===== config.mk =====
export PLATFORM = ihp-sg13g2
export DESIGN_NAME = alu_sequencer
export DESIGN_NICKNAME = d
export VERILOG_FILES = /design/src/rtl/fuzzy_pkg.sv /design/src/rtl/iter_muldiv.sv /design/src/rtl/alu_sequencer.sv
export SDC_FILE = /design/constraint.sdc
export NUM_CORES = 1
export LEC_CHECK = 0
export BUFFER_PORTS_ARGS = -buffer_cell sg13g2_buf_4
export CAP_MARGIN = 10
export CORE_ASPECT_RATIO = 2
export CORE_UTILIZATION = 35
export DETAILED_ROUTE_END_ITERATION = 6
export PLACE_DENSITY = 0.57
export SLEW_MARGIN = 25
export SYNTH_ARGS = -nofsm -noshare
export SYNTH_HDL_FRONTEND = slang
export SYNTH_SLANG_ARGS = --single-unit

===== constraint.sdc =====
create_clock -name clk -period 5.95 [get_ports clk]
set_clock_uncertainty 0.05 [all_clocks]
set_input_delay 1.19 -clock clk [delete_from_list [all_inputs] [get_ports clk]]
set_output_delay 1.19 -clock clk [all_outputs]
set_load 0.005 [all_outputs]

===== src/rtl/fuzzy_pkg.sv =====
// Shared decode constants and state encoding for the fuzzycpu execute stage.
// R-type instructions use opcode 00000 and select the operation by funct.
// I-type instructions reuse the same 5-bit codes as their opcode.
package fuzzy_pkg;

  localparam logic [4:0] OP_RTYPE = 5'b00000;

  localparam logic [4:0] FN_ADD = 5'b10000;
  localparam logic [4:0] FN_SUB = 5'b11000;
  localparam logic [4:0] FN_AND = 5'b01000;
  localparam logic [4:0] FN_OR  = 5'b01100;
  localparam logic [4:0] FN_MUL = 5'b10100;
  localparam logic [4:0] FN_DIV = 5'b11100;

  localparam logic [4:0] OP_IADD = 5'b10000;
  localparam logic [4:0] OP_ISUB = 5'b11000;
  localparam logic [4:0] OP_IAND = 5'b01000;
  localparam logic [4:0] OP_IOR  = 5'b01100;

  localparam logic [4:0] REG_ZERO = 5'd0;
  localparam logic [4:0] REG_HI   = 5'd24;
  localparam logic [4:0] REG_LO   = 5'd25;

  typedef enum logic [2:0] {
    IDLE,
    MUL,
    DIV,
    WB_HI,
    WB_LO
  } state_t;

endpackage


===== src/rtl/iter_muldiv.sv =====
// Iterative unsigned multiplier / restoring divider, one bit per cycle.
// Ports:
//   clk, rst       clock, async active-high reset
//   start          load operands and begin WIDTH iterations
//   is_div         1 = divide, 0 = multiply (sampled with start)
//   a, b           operands (multiplier/dividend, multiplicand/divisor)
//   done           high in the cycle whose closing edge performs the last step
//   hi, lo         result of the current step; final result when done
//                  (mul: product upper/lower half, div: remainder/quotient)
module iter_muldiv #(
  parameter int unsigned WIDTH = 32
) (
  input  logic             clk,
  input  logic             rst,
  input  logic             start,
  input  logic             is_div,
  input  logic [WIDTH-1:0] a,
  input  logic [WIDTH-1:0] b,
  output logic             done,
  output logic [WIDTH-1:0] hi,
  output logic [WIDTH-1:0] lo
);

  localparam int unsigned CW = $clog2(WIDTH + 1);

  logic             busy_q;
  logic             div_q;
  logic [CW-1:0]    cnt_q;
  logic [WIDTH-1:0] acc_hi_q;
  logic [WIDTH-1:0] acc_lo_q;
  logic [WIDTH-1:0] m_q;

  logic [WIDTH:0]   sum;
  logic [WIDTH:0]   rem_shift;
  logic             ge;

  // hi/lo are the step outputs rather than the registers, so the final
  // result is available on the same edge that closes the last iteration.
  // Mul: {acc_hi, acc_lo} shifts right, adding m into acc_hi on lsb=1.
  // Div: acc_hi is the partial remainder, acc_lo shifts quotient bits in.
  always_comb begin
    sum       = {1'b0, acc_hi_q} + (acc_lo_q[0] ? {1'b0, m_q} : '0);
    rem_shift = {acc_hi_q, acc_lo_q[WIDTH-1]};
    ge        = (rem_shift >= {1'b0, m_q});
    if (div_q) begin
      hi = ge ? WIDTH'(rem_shift - {1'b0, m_q}) : rem_shift[WIDTH-1:0];
      lo = {acc_lo_q[WIDTH-2:0], ge};
    end else begin
      hi = sum[WIDTH:1];
      lo = {sum[0], acc_lo_q[WIDTH-1:1]};
    end
  end

  assign done = busy_q && (cnt_q == CW'(WIDTH - 1));

  always_ff @(posedge clk or posedge rst) begin
    if (rst) begin
      busy_q   <= 1'b0;
      div_q    <= 1'b0;
      cnt_q    <= '0;
      acc_hi_q <= '0;
      acc_lo_q <= '0;
      m_q      <= '0;
    end else if (start) begin
      busy_q   <= 1'b1;
      div_q    <= is_div;
      cnt_q    <= '0;
      acc_hi_q <= '0;
      acc_lo_q <= a;
      m_q      <= b;
    end else if (busy_q) begin
      acc_hi_q <= hi;
      acc_lo_q <= lo;
      cnt_q    <= cnt_q + CW'(1);
      if (done) begin
        busy_q <= 1'b0;
      end
    end
  end

endmodule


===== src/rtl/alu_sequencer.sv =====
// Issue-side controller for the fuzzycpu execute stage: decodes one
// instruction at a time, completes add/sub/and/or in one cycle, runs mul/div
// on iter_muldiv and sequences the HI (r24) / LO (r25) writeback beats.
// Ports:
//   clk, rst                       clock, async active-high reset
//   in_valid / in_ready            issue handshake (ready only in IDLE)
//   in_opcode, in_funct, in_rd     decoded instruction fields
//   in_a, in_b, in_imm             operands
//   wb_valid, wb_reg, wb_data      registered register-file write port
//   illegal                        pulse after accepting an undecodable op
//   div_zero                       pulse with the HI beat of a divide by zero
module alu_sequencer
  import fuzzy_pkg::*;
#(
  parameter int unsigned WIDTH = 32,
  parameter int unsigned IMM_W = 16
) (
  input  logic             clk,
  input  logic             rst,
  input  logic             in_valid,
  output logic             in_ready,
  input  logic [4:0]       in_opcode,
  input  logic [4:0]       in_funct,
  input  logic [4:0]       in_rd,
  input  logic [WIDTH-1:0] in_a,
  input  logic [WIDTH-1:0] in_b,
  input  logic [IMM_W-1:0] in_imm,
  output logic             wb_valid,
  output logic [4:0]       wb_reg,
  output logic [WIDTH-1:0] wb_data,
  output logic             illegal,
  output logic             div_zero
);

  state_t           state_q, state_d;
  logic [WIDTH-1:0] simm, zimm;
  logic [WIDTH-1:0] op_res;
  logic             op_single, op_mul, op_div, op_illegal;
  logic             accept, div0, md_start, md_done;
  logic [WIDTH-1:0] md_hi, md_lo;
  logic [WIDTH-1:0] lo_q;

  assign in_ready = (state_q == IDLE);
  assign accept   = in_valid && in_ready;
  assign simm     = WIDTH'($signed(in_imm));
  assign zimm     = WIDTH'(in_imm);

  always_comb begin
    op_res    = '0;
    op_single = 1'b0;
    op_mul    = 1'b0;
    op_div    = 1'b0;
    if (in_opcode == OP_RTYPE) begin
      unique case (in_funct)
        FN_ADD:  begin op_single = 1'b1; op_res = in_a + in_b; end
        FN_SUB:  begin op_single = 1'b1; op_res = in_a - in_b; end
        FN_AND:  begin op_single = 1'b1; op_res = in_a & in_b; end
        FN_OR:   begin op_single = 1'b1; op_res = in_a | in_b; end
        FN_MUL:  op_mul = 1'b1;
        FN_DIV:  op_div = 1'b1;
        default: ;
      endcase
    end else begin
      unique case (in_opcode)
        OP_IADD: begin op_single = 1'b1; op_res = in_a + simm; end
        OP_ISUB: begin op_single = 1'b1; op_res = in_a - simm; end
        OP_IAND: begin op_single = 1'b1; op_res = in_a & zimm; end
        OP_IOR:  begin op_single = 1'b1; op_res = in_a | zimm; end
        default: ;
      endcase
    end
    op_illegal = !(op_single || op_mul || op_div);
  end

  assign div0     = op_div && (in_b == '0);
  assign md_start = accept && (op_mul || (op_div && !div0));

  iter_muldiv #(
    .WIDTH (WIDTH)
  ) u_muldiv (
    .clk    (clk),
    .rst    (rst),
    .start  (md_start),
    .is_div (op_div),
    .a      (in_a),
    .b      (in_b),
    .done   (md_done),
    .hi     (md_hi),
    .lo     (md_lo)
  );

  always_comb begin
    state_d = state_q;
    unique case (state_q)
      IDLE: begin
        if (accept && op_mul) begin
          state_d = MUL;
        end else if (accept && op_div) begin
          state_d = div0 ? WB_HI : DIV;
        end
      end
      MUL, DIV: if (md_done) state_d = WB_HI;
      WB_HI:    state_d = WB_LO;
      WB_LO:    state_d = IDLE;
      default:  state_d = IDLE;
    endcase
  end

  always_ff @(posedge clk or posedge rst) begin
    if (rst) begin
      state_q <= IDLE;
    end else begin
      state_q <= state_d;
    end
  end

  // Writeback register. The LO beat is parked in lo_q while HI is written.
  always_ff @(posedge clk or posedge rst) begin
    if (rst) begin
      wb_valid <= 1'b0;
      wb_reg   <= '0;
      wb_data  <= '0;
      illegal  <= 1'b0;
      div_zero <= 1'b0;
      lo_q     <= '0;
    end else begin
      wb_valid <= 1'b0;
      illegal  <= 1'b0;
      div_zero <= 1'b0;
      unique case (state_q)
        IDLE: begin
          if (accept) begin
            if (op_single) begin
              wb_valid <= (in_rd != REG_ZERO);
              wb_reg   <= in_rd;
              wb_data  <= op_res;
            end else if (op_illegal) begin
              illegal  <= 1'b1;
            end else if (div0) begin
              wb_valid <= 1'b1;
              wb_reg   <= REG_HI;
              wb_data  <= in_a;
              div_zero <= 1'b1;
              lo_q     <= '1;
            end
          end
        end
        MUL, DIV: begin
          if (md_done) begin
            wb_valid <= 1'b1;
            wb_reg   <= REG_HI;
            wb_data  <= md_hi;
            lo_q     <= md_lo;
          end
        end
        WB_HI: begin
          wb_valid <= 1'b1;
          wb_reg   <= REG_LO;
          wb_data  <= lo_q;
        end
        default: ;
      endcase
    end
  end

endmodule


==> results of run 1 <==
==> worst reg2reg max path, delay by kind of cell (launching register included) <==
family | cells | stage delay [ns]
AND/OR/NAND/NOR | 7 | 1.28
buffers and inverters | 3 | 0.75
XOR/XNOR | 1 | 0.11
AO/OA/AOI/OAI | 9 | 1.71
flip-flops | 1 | 0.27
==> cell families after synthesis <==
kind of cell	Yosys count	synth area share
buffers and inverters	547	0.107
multiplexers	84	0.0418
flip-flops	179	0.241
AND/OR/NAND/NOR	1154	0.276
AO/OA/AOI/OAI	865	0.238
XOR/XNOR	242	0.0964
==> worst max-delay path by stage <==
stage             endpoint  slack [ns]   startpoint
2_1_floorplan     div_zero        1.46          rst
3_3_place_gp   wb_data[30]        1.17  in_funct[0]
3_5_place_dp   wb_data[30]        1.05  in_funct[0]
4_1_cts        wb_data[30]        1.37  in_funct[0]
5_1_grt        wb_data[30]        0.95  in_funct[0]
6_report       wb_data[30]        1.31  in_funct[0]
==> placed cells by master (no fill, tap or decap) <==
| master | count |
|---|---|
| a22oi_1 | 81 |
| and4_1 | 12 |
| xor2_1 | 52 |
| and3_1 | 23 |
| mux2_1 | 84 |
| buf_4 | 138 |
| or3_1 | 15 |
| a21o_1 | 62 |
| a221oi_1 | 81 |
| nand3_1 | 70 |
| a21oi_2 | 1 |
| inv_1 | 167 |
| or2_1 | 44 |
| nor2b_2 | 1 |
| nand2b_1 | 58 |
| xnor2_1 | 190 |
| and2_1 | 54 |
| nor2b_1 | 67 |
| nand3b_1 | 22 |
| buf_1 | 297 |
| o21ai_1 | 325 |
| buf_16 | 41 |
| nor2_2 | 5 |
| inv_2 | 1 |
| nor4_1 | 31 |
| nor4_2 | 6 |
| nor2_1 | 274 |
| nor3_1 | 129 |
| nand2_1 | 294 |
| or4_1 | 10 |
| nand4_1 | 27 |
| nor3_2 | 11 |
| nand2b_2 | 1 |
| a21oi_1 | 315 |
| dfrbpq_1 | 179 |
==> cells in the mapped netlist (9+ instances only) <==
master,n
or2_1,44
nor3_1,129
nor3_2,11
buf_2,40
mux2_1,84
nor2b_1,67
nor2_1,274
nand2_1,294
a21oi_1,315
or4_1,10
dfrbpq_1,179
buf_4,9
a21o_1,62
a22oi_1,81
nand3_1,70
and2_1,54
or3_1,15
nand2b_1,58
and3_1,23
nand3b_1,22
o21ai_1,325
a221oi_1,81
xor2_1,52
xnor2_1,190
inv_1,154
buf_1,338
nand4_1,27
and4_1,12
nor4_1,31
==> routing by layer <==
metal	share of wire	up-vias	global-route usage
Metal5	0.00050	-	0
Metal4	0.11	11	0.0178
Metal3	0.35	1320	0.135
Metal2	0.54	10800	0.303
Metal1	-	10800	-
==> final cells by class <==
| class | instances | area [um2] | share of cell area |
|---|---|---|---|
| clock buffers | 41 | 1860 | 0.0471 |
| repair buffers | 435 | 4160 | 0.105 |
| flip-flops and latches | 179 | 8770 | 0.222 |
| inverters | 155 | 846 | 0.0214 |
| multi-input cells | 2345 | 23800 | 0.602 |
| clock inverters | 13 | 70.8 | 0.00179 |
==> power by group <==
part	internal (mW)	total (mW)	switching, mW
clock network	1.01	1.46	0.447
registers	2.19	2.47	0.283
logic	1.34	3.36	2.01
==> flow_summary.ini, run 1 <==
[outcome]
outcome = complete, no violations

[logic_synthesis]
synth_cells = 3071
avgSynthCellArea_um2 = 11.9
ys.flop_type = dfrbpq_1
syn_area_um2 = 36400
yosys.cell_types.count = 36
yosys_warnings = 1
synth_top_area_frac = 0.241
synth_top_area_cell = dfrbpq_1
yosysSeqAreaShare = 0.241
ys_ff_latch = 179
synth_area_leaders = dfrbpq_1, o21ai_1, a21oi_1
synth.net_count = 3169

[timing]
fmax_ghz = 0.216
tns_ns = 0
min_period_over_period = 0.779
tightest_slew_ns = 0.540
finalSetupViolations = 0
period_needed_ns = 4.64
drv_fanout = 0
slew_headroom = 0.785
holdWs_ns = 0.238
hold_viol_final = 0
slew_viol_final = 0
rsz0062_at_grt = no
layout_setup_ws_ns = 1.31

[die]
rows = 120
pin_count = 139
dieHeight_um = 491
start_util = 0.353
die_x_um = 263
die-area_um2 = 129000
coreArea_um2 = 103000
tap_cells = 0

[critical_path]
worstPathBufferInverterCount = 3
critPathLaunchType = input port
crit_fanout = 8
rrSetupSlack_ns = 1.63
path_common_cell = a21oi_1
worst-path-stages = 19
slowest_delay_ns = 0.39
cp_slowest_cell = nand3b_1
reg2regPathDepth = 20
crit_arrival_ns = 4.72
cp-end-kind = flip-flop
cp.required_ns = 6.04
crit_chain = buf_4, nor2_1, and3_1, buf_1, buf_1, a21oi_1, xnor2_1, xnor2_1, nor4_1, nand3b_1, a21oi_2, a21oi_1, o21ai_1, a21oi_1, a221oi_1, o21ai_1, a21o_1, a221oi_1, a22oi_1
worstReg2RegStart = u_muldiv.acc_lo_q[31]
timing.rr.end = wb_data[1]
crit_family = compound AO/OA/AOI/OAI gates
critical_path_class = input port to flip-flop

[detailed_routing]
wl_metal3_um = 39200
drt-metal2-wl_um = 59500
vias = 22900
routed_wl_um = 110000
wl_per_cell_um = 34.9
antenna_left = 0
drt_first_iter_violations = 2025
via_per_inst = 7.22
drtPass1Iterations = 5
drc = 0
wl_metal4_um = 11700

[global_routing]
grt_pass1_vias = 20700
overflow = 0
grt_max_degree = 9
grt_pass1_wl_um = 161000
grt_usage = 0.109
antenna_found_initial = 0

[cts]
path_clk_slew_ns = 0.02
clock-root-buffer = buf_16
clk_latency_ns = 0.27
cts_buffers = 41
holdBufCountCts = 0
clockBufferDepth = 3
cts_resized = 0
htree_num_levels = 5
cts_tree = built
cts_setup_buffers = 0
cts_sinks = 179

[placement]
portBuffers = 138
gp_congestion = 0.519
dp_cells = 3114
hpwl_um = 93100
dpl-instance-area_um2 = 37500
dpl_worst_slack_ns = 1.05

[finish]
final_util = 0.382
layout.nets = 3255
diodes = 0
stdcell_area_um2 = 39500
fin_cells = 3168
area_growth_pct = 8.30
drive_above_1_share = 0.0647
nFillCells = 6853

[pwr]
vdd_ir_drop_max_mv = 4.49
leakage_nw = 4140
p_per_area_nw_per_um2 = 185
p_total_mw = 7.28

[worst_hold_path]
hp-class = flip-flop to flip-flop
worstHoldStart = lo_q[4]
worstHoldPathCells = 2
min_to = lo_q[4]

[run]
drv_cap = 0
Power figures use the tool's default switching activity.
==> run 2, diff against run 1 <==
--- a/config.mk
+++ b/config.mk
@@ -5,12 +5,13 @@
 export SDC_FILE = /design/constraint.sdc
 export NUM_CORES = 1
 export LEC_CHECK = 0
+export ABC_AREA = 1
 export BUFFER_PORTS_ARGS = -buffer_cell sg13g2_buf_4
 export CAP_MARGIN = 10
 export CORE_ASPECT_RATIO = 2
 export CORE_UTILIZATION = 35
 export DETAILED_ROUTE_END_ITERATION = 6
-export PLACE_DENSITY = 0.57
+export PLACE_DENSITY = 0.58
 export SLEW_MARGIN = 25
 export SYNTH_ARGS = -nofsm -noshare
 export SYNTH_HDL_FRONTEND = slang
==> constraint.sdc (replaced) <==
create_clock -name clk -period 4.3 [get_ports clk]
set_clock_uncertainty 0.05 [all_clocks]
set_input_delay 0.86 -clock clk [delete_from_list [all_inputs] [get_ports clk]]
set_output_delay 0.86 -clock clk [all_outputs]
set_load 0.005 [all_outputs]
==> flow_summary.ini, run 2 <==
[critical_path]
crit_end = wb_data[30]
critical_path_class = input port to flip-flop
cp_slowest_cell = nand3_1
path_common_cell = nor2_2
cp-end-kind = flip-flop
crit_arrival_ns = 4.42
worst-path-stages = 41
crit_family = simple AND/OR/NAND/NOR gates
startpoint = in_b[1]
worstReg2RegStart = u_muldiv.acc_lo_q[31]
crit_fanout = 4
rrSetupSlack_ns = 0.07
worstPathBufferInverterCount = 6
cp.required_ns = 4.42
reg2regPathDepth = 42
critPathLaunchType = input port
timing.rr.end = wb_data[30]
slowest_delay_ns = 0.17

[finish]
final_common_cell = buf_1
layout.nets = 3217
area_growth_pct = 24.5
regArea_um2 = 8780
final_cell_mix = buf_1, nand2_1, inv_1, o21ai_1, nand3_1
multiInputGateArea_um2 = 17800
diodes = 0
stdcell_area_um2 = 38300
nFillCells = 5575
drive_above_1_share = 0.176

[logic_synthesis]
yosysSeqAreaShare = 0.285
synthMostInstantiatedCell = nand2_1
ys_ff_latch = 179
synth_top_area_frac = 0.285
avgSynthCellArea_um2 = 11.7
ys.flop_type = dfrbpq_1
synth_common_cells = nand2_1, inv_1, o21ai_1, nor2_1, nand3_1
synth_compound_area_frac = 0.206
synth.area.mux_share = 0
synth_area_leaders = dfrbpq_1, nand2_1, o21ai_1
yosys.cell_types.count = 38
yosys_warnings = 1
synthSimpleGateAreaFrac = 0.302
synth_top_area_cell = dfrbpq_1
synth.net_count = 2730
synth_cells = 2632
synth_xor_area_frac = 0.0547
synth_comb_area_leader = simple AND/OR/NAND/NOR gates
syn_area_um2 = 30800

[die]
die-area_um2 = 111000
coreArea_um2 = 87000
dieHeight_um = 454
start_util = 0.354
rows = 110
die_x_um = 245
pin_count = 139
tap_cells = 0

[detailed_routing]
drtPass1Iterations = 5
drc = 0
routed_wl_um = 87500
drt_first_iter_violations = 1583
wl_per_cell_um = 28.0
wl_metal4_um = 7610
vias = 19400
via_per_inst = 6.21
wl_metal3_um = 31300
antenna_left = 0
drt-metal2-wl_um = 48600

[global_routing]
metal3_usage = 0.130
busiest_layer = Metal2
grt_max_degree = 17
gr-usage-metal2 = 0.270
grt_pass1_vias = 17600
overflow = 0
antenna_found_initial = 0
grt_usage = 0.0994
grt.metal4_usage = 0.0104
grt_pass1_wl_um = 127000

[placement]
dpl-instance-area_um2 = 33500
portBuffers = 138
gp_congestion = 0.518
hpwl_um = 71300

[timing]
holdWs_ns = 0.243
tightest_slew_ns = 0.448
hold_viol_final = 0
drv_fanout = 1
slew_headroom = 0.821
slew_viol_final = 0
fmax_ghz = 0.233
period_needed_ns = 4.30
rsz0062_at_grt = yes
min_period_over_period = 0.999
finalSetupViolations = 0

[cts]
htree_num_levels = 5
cts_buffers = 49
path_clk_slew_ns = 0.02
clock-root-buffer = buf_16
clockBufferDepth = 3
cts_sinks = 179
clk_latency_ns = 0.30
cts_tree = built

[worst_hold_path]
worstHoldPathCells = 2
worstHoldStart = u_muldiv.cnt_q[4]
hp-class = flip-flop to flip-flop

[outcome]
violations = max-fanout violations
outcome = complete, but fails checks

[pwr]
p_per_area_nw_per_um2 = 275
vdd_ir_drop_max_mv = 12.8
p_total_mw = 10.5
leakage_nw = 3280

[run]
drv_cap = 0
## run 2: cell types whose count changed in the layout (fill, tap and decap cells not counted), sizes merged, moves of 39 or more
cell / before / now
buf: 476 / 694
nand2: 294 / 508
inv: 168 / 377
a21oi: 316 / 178
nand3: 70 / 184
nor3: 140 / 41
xnor2: 190 / 96
mux2: 84 / 0
nor2: 279 / 209
a22oi: 81 / 143
a21o: 62 / 6
a221oi: 81 / 26
and2: 54 / 9
or2: 44 / 5
## run 2: per-layer routing
layer	vias up	part of all wire
Metal4	10	0.087
Metal2	8741	0.55
Metal3	957	0.36
Metal1	9717	-
Metal5	-	0.00035
## run 2: worst reg2reg max path: cells and delay by family (launching register included)
| kind | cells | stage delay [ns] |
|---|---|---|
| flops | 1 | 0.21 |
| buf+inv | 3 | 0.25 |
| simple gates | 37 | 3.34 |
| compound gates | 2 | 0.28 |
## run 2: layout make-up
class                      instances  area share
multi-input combinational       1880       0.465
inverter                         364      0.0557
clock inverter                    13     0.00185
timing repair buffer             645       0.191
sequential                       179       0.229
clock buffer                      49      0.0580
## run 2: through the flow
step / utilization / cells / setup TNS [ns] / setup slack (ns)
floorplan: - / 2632 / 0 / 0.142
detailed placement: 0.385 / 2959 / -9.65 / -0.202
finish: 0.440 / 3130 / 0 / 0.00495
global route: 0.440 / 3130 / -18.70 / -0.275
CTS: 0.411 / 3021 / 0 / 0.0375
global placement: 0.385 / 2959 / -3.11 / -0.106
## run 2: worst min-delay path by stage
stage	to	slack [ns]
floorplan	u_muldiv.cnt_q[4]	0.22
global placement	u_muldiv.cnt_q[4]	0.23
CTS	lo_q[16]	0.24
detailed placement	wb_reg[0]	0.24
global route	u_muldiv.cnt_q[4]	0.26
finish	u_muldiv.cnt_q[4]	0.24
## run 2: power by group
| part | total, mW | internal [mW] | switching (mW) |
|---|---|---|---|
| Sequential | 3.44 | 3.12 | 0.322 |
| Combinational | 4.78 | 2.16 | 2.62 |
| Clock | 2.33 | 1.66 | 0.668 |
## run 2: cell families after synthesis
logic type / count (synthesis)
XOR/XNOR: 116
AND/OR/NAND/NOR: 1117
AO/OA/AOI/OAI: 647
buffers and inverters: 573
flip-flops: 179
## run 2: what timing repair did
action | 4_1_cts | 5_1_grt
setup endpoints to repair | 0 | 139
resized for setup | 0 | 251
setup buffers | 0 | 114
hold buffers | 0 | 0
==> run 3, diff against run 2 <==
--- a/config.mk
+++ b/config.mk
@@ -7,12 +7,12 @@
 export LEC_CHECK = 0
 export ABC_AREA = 1
 export BUFFER_PORTS_ARGS = -buffer_cell sg13g2_buf_4
-export CAP_MARGIN = 10
+export CAP_MARGIN = 20
 export CORE_ASPECT_RATIO = 2
 export CORE_UTILIZATION = 35
 export DETAILED_ROUTE_END_ITERATION = 6
 export PLACE_DENSITY = 0.58
-export SLEW_MARGIN = 25
+export SLEW_MARGIN = 20
 export SYNTH_ARGS = -nofsm -noshare
 export SYNTH_HDL_FRONTEND = slang
 export SYNTH_SLANG_ARGS = --single-unit
==> constraint.sdc (replaced) <==
create_clock -name clk -period 4.1 [get_ports clk]
set_clock_uncertainty 0.05 [all_clocks]
set_input_delay 0.82 -clock clk [delete_from_list [all_inputs] [get_ports clk]]
set_output_delay 0.82 -clock clk [all_outputs]
set_load 0.005 [all_outputs]
==> flow_summary.ini, run 3 (synthesis gave the netlist of run 2 again) <==
[placement]
hpwl_um = 72100
gp_congestion = 0.512
portBuffers = 138
dp_cells = 3024
dpl_worst_slack_ns = -0.369

[timing]
rsz0062_at_grt = yes
drv_fanout = 1
slew_viol_final = 0
tightest_slew_ns = 0.547
layout_setup_ws_ns = -0.424
hold_viol_final = 0
fmax_ghz = 0.221
slew_headroom = 0.782
period_needed_ns = 4.52
finalSetupViolations = 8
min_period_over_period = 1.10

[global_routing]
grt_max_degree = 17
overflow = 0
antenna_found_initial = 0
grt_pass1_wl_um = 128000
grt_usage = 0.0998
grt_pass1_vias = 17800

[finish]
area_growth_pct = 26.3
layout.nets = 3334
diodes = 0
final_common_cell = buf_1
drive_above_1_share = 0.161
fin_cells = 3247
final_cell_mix = buf_1, nand2_1, inv_1, o21ai_1, nand3_1
final_util = 0.447

[cts]
cts_buffers = 49
clockBufferDepth = 3
path_clk_slew_ns = 0.02
clk_latency_ns = 0.30
cts_tree = built
cts_sinks = 179
htree_num_levels = 5
clock-root-buffer = buf_16

[run]
drv_cap = 0

[worst_hold_path]
hp-class = flip-flop to flip-flop

[detailed_routing]
drtPass1Iterations = 5
drt_first_iter_violations = 1720
antenna_left = 0
via_per_inst = 6.19
vias = 20100
routed_wl_um = 89000
drc = 0
wl_per_cell_um = 27.4

[outcome]
violations = max-fanout violations, negative setup slack
outcome = complete, but fails checks

[die]
pin_count = 139
dieHeight_um = 454
tap_cells = 0
die-area_um2 = 111000
coreArea_um2 = 87000
die_x_um = 245
start_util = 0.354
rows = 110

[critical_path]
critical_path_class = flip-flop to flip-flop
path_common_cell = buf_1
cp-end-kind = flip-flop
slowest_delay_ns = 0.21
crit_arrival_ns = 4.64
cp_slowest_cell = dfrbpq_2
cp.required_ns = 4.22
crit_fanout = 5
critPathLaunchType = flip-flop

[pwr]
p_total_mw = 11.3
leakage_nw = 3250
p_per_area_nw_per_um2 = 290
vdd_ir_drop_max_mv = 9.67
## run 3: changes by cell type in the layout (fill, tap and decap cells not counted), sizes merged
| cell | change |
|---|---|
| buf | +117 |
## run 3: worst max-delay path, delay by kind of cell, from the launching register on
| kind | cells | cell delay, ns |
|---|---|---|
| AND/OR/NAND/NOR | 5 | 0.53 |
| AO/OA/AOI/OAI | 1 | 0.05 |
| flip-flops | 1 | 0.21 |
| buffers and inverters | 47 | 3.58 |
## run 3: final cells by class
class	count	area (um2)
Clock inverter	13	70.8
Sequential cell	179	8780
Timing Repair Buffer	762	7930
Multi-Input combinational cell	1880	17700
Clock buffer	49	2220
Fill cell	5516	48200
Inverter	364	2120
## run 3: power by group
group | internal (mW) | switching [mW]
logic | 2.37 | 2.86
clock network | 1.74 | 0.704
registers | 3.27 | 0.344
total | 7.38 | 3.90
## run 3: repair_timing
| item | 4_1_cts | 5_1_grt |
|---|---|---|
| gates resized for setup | 2 | 178 |
| cloned | 0 | 0 |
| hold buffers | 0 | 0 |
| setup endpoints to repair | 3 | 140 |
| setup buffers | 2 | 161 |
| pin swaps | 0 | 81 |
## run 3: worst paths after layout
path | startpoint | end | depth (start not counted) | slack [ns]
max | u_muldiv.acc_hi_q[0] | wb_data[0] | 53 | -0.42
min | lo_q[12] | lo_q[12] | 2 | 0.24
max reg2reg | u_muldiv.acc_hi_q[0] | wb_data[0] | 53 | -0.42
min reg2reg | lo_q[12] | lo_q[12] | 2 | 0.24
max in group asynchronous | rst | wb_data[29] | 6 | 2.18
min in group asynchronous | rst | u_muldiv.m_q[24] | 3 | 0.97
## run 3: routing by layer
layer	wire (um)	GRT usage	share of wire	up-vias
Metal1	-	-	-	9960
Metal2	48900	0.276	0.55	9088
Metal3	31900	0.130	0.36	1033
Metal4	8260	0.00684	0.093	4
Metal5	5	0	0.000056	-
## run 3: through the flow
stage,TNS (ns),cell area [um2],hold WS (ns)
after detailed placement,-16.21,34200,0.237
after global routing,-28.95,38900,0.256
after global placement,-12.74,34200,0.233
final,-0.976,38900,0.244
after CTS,-0.0125,36500,0.246
after floorplan,0,30800,0.220
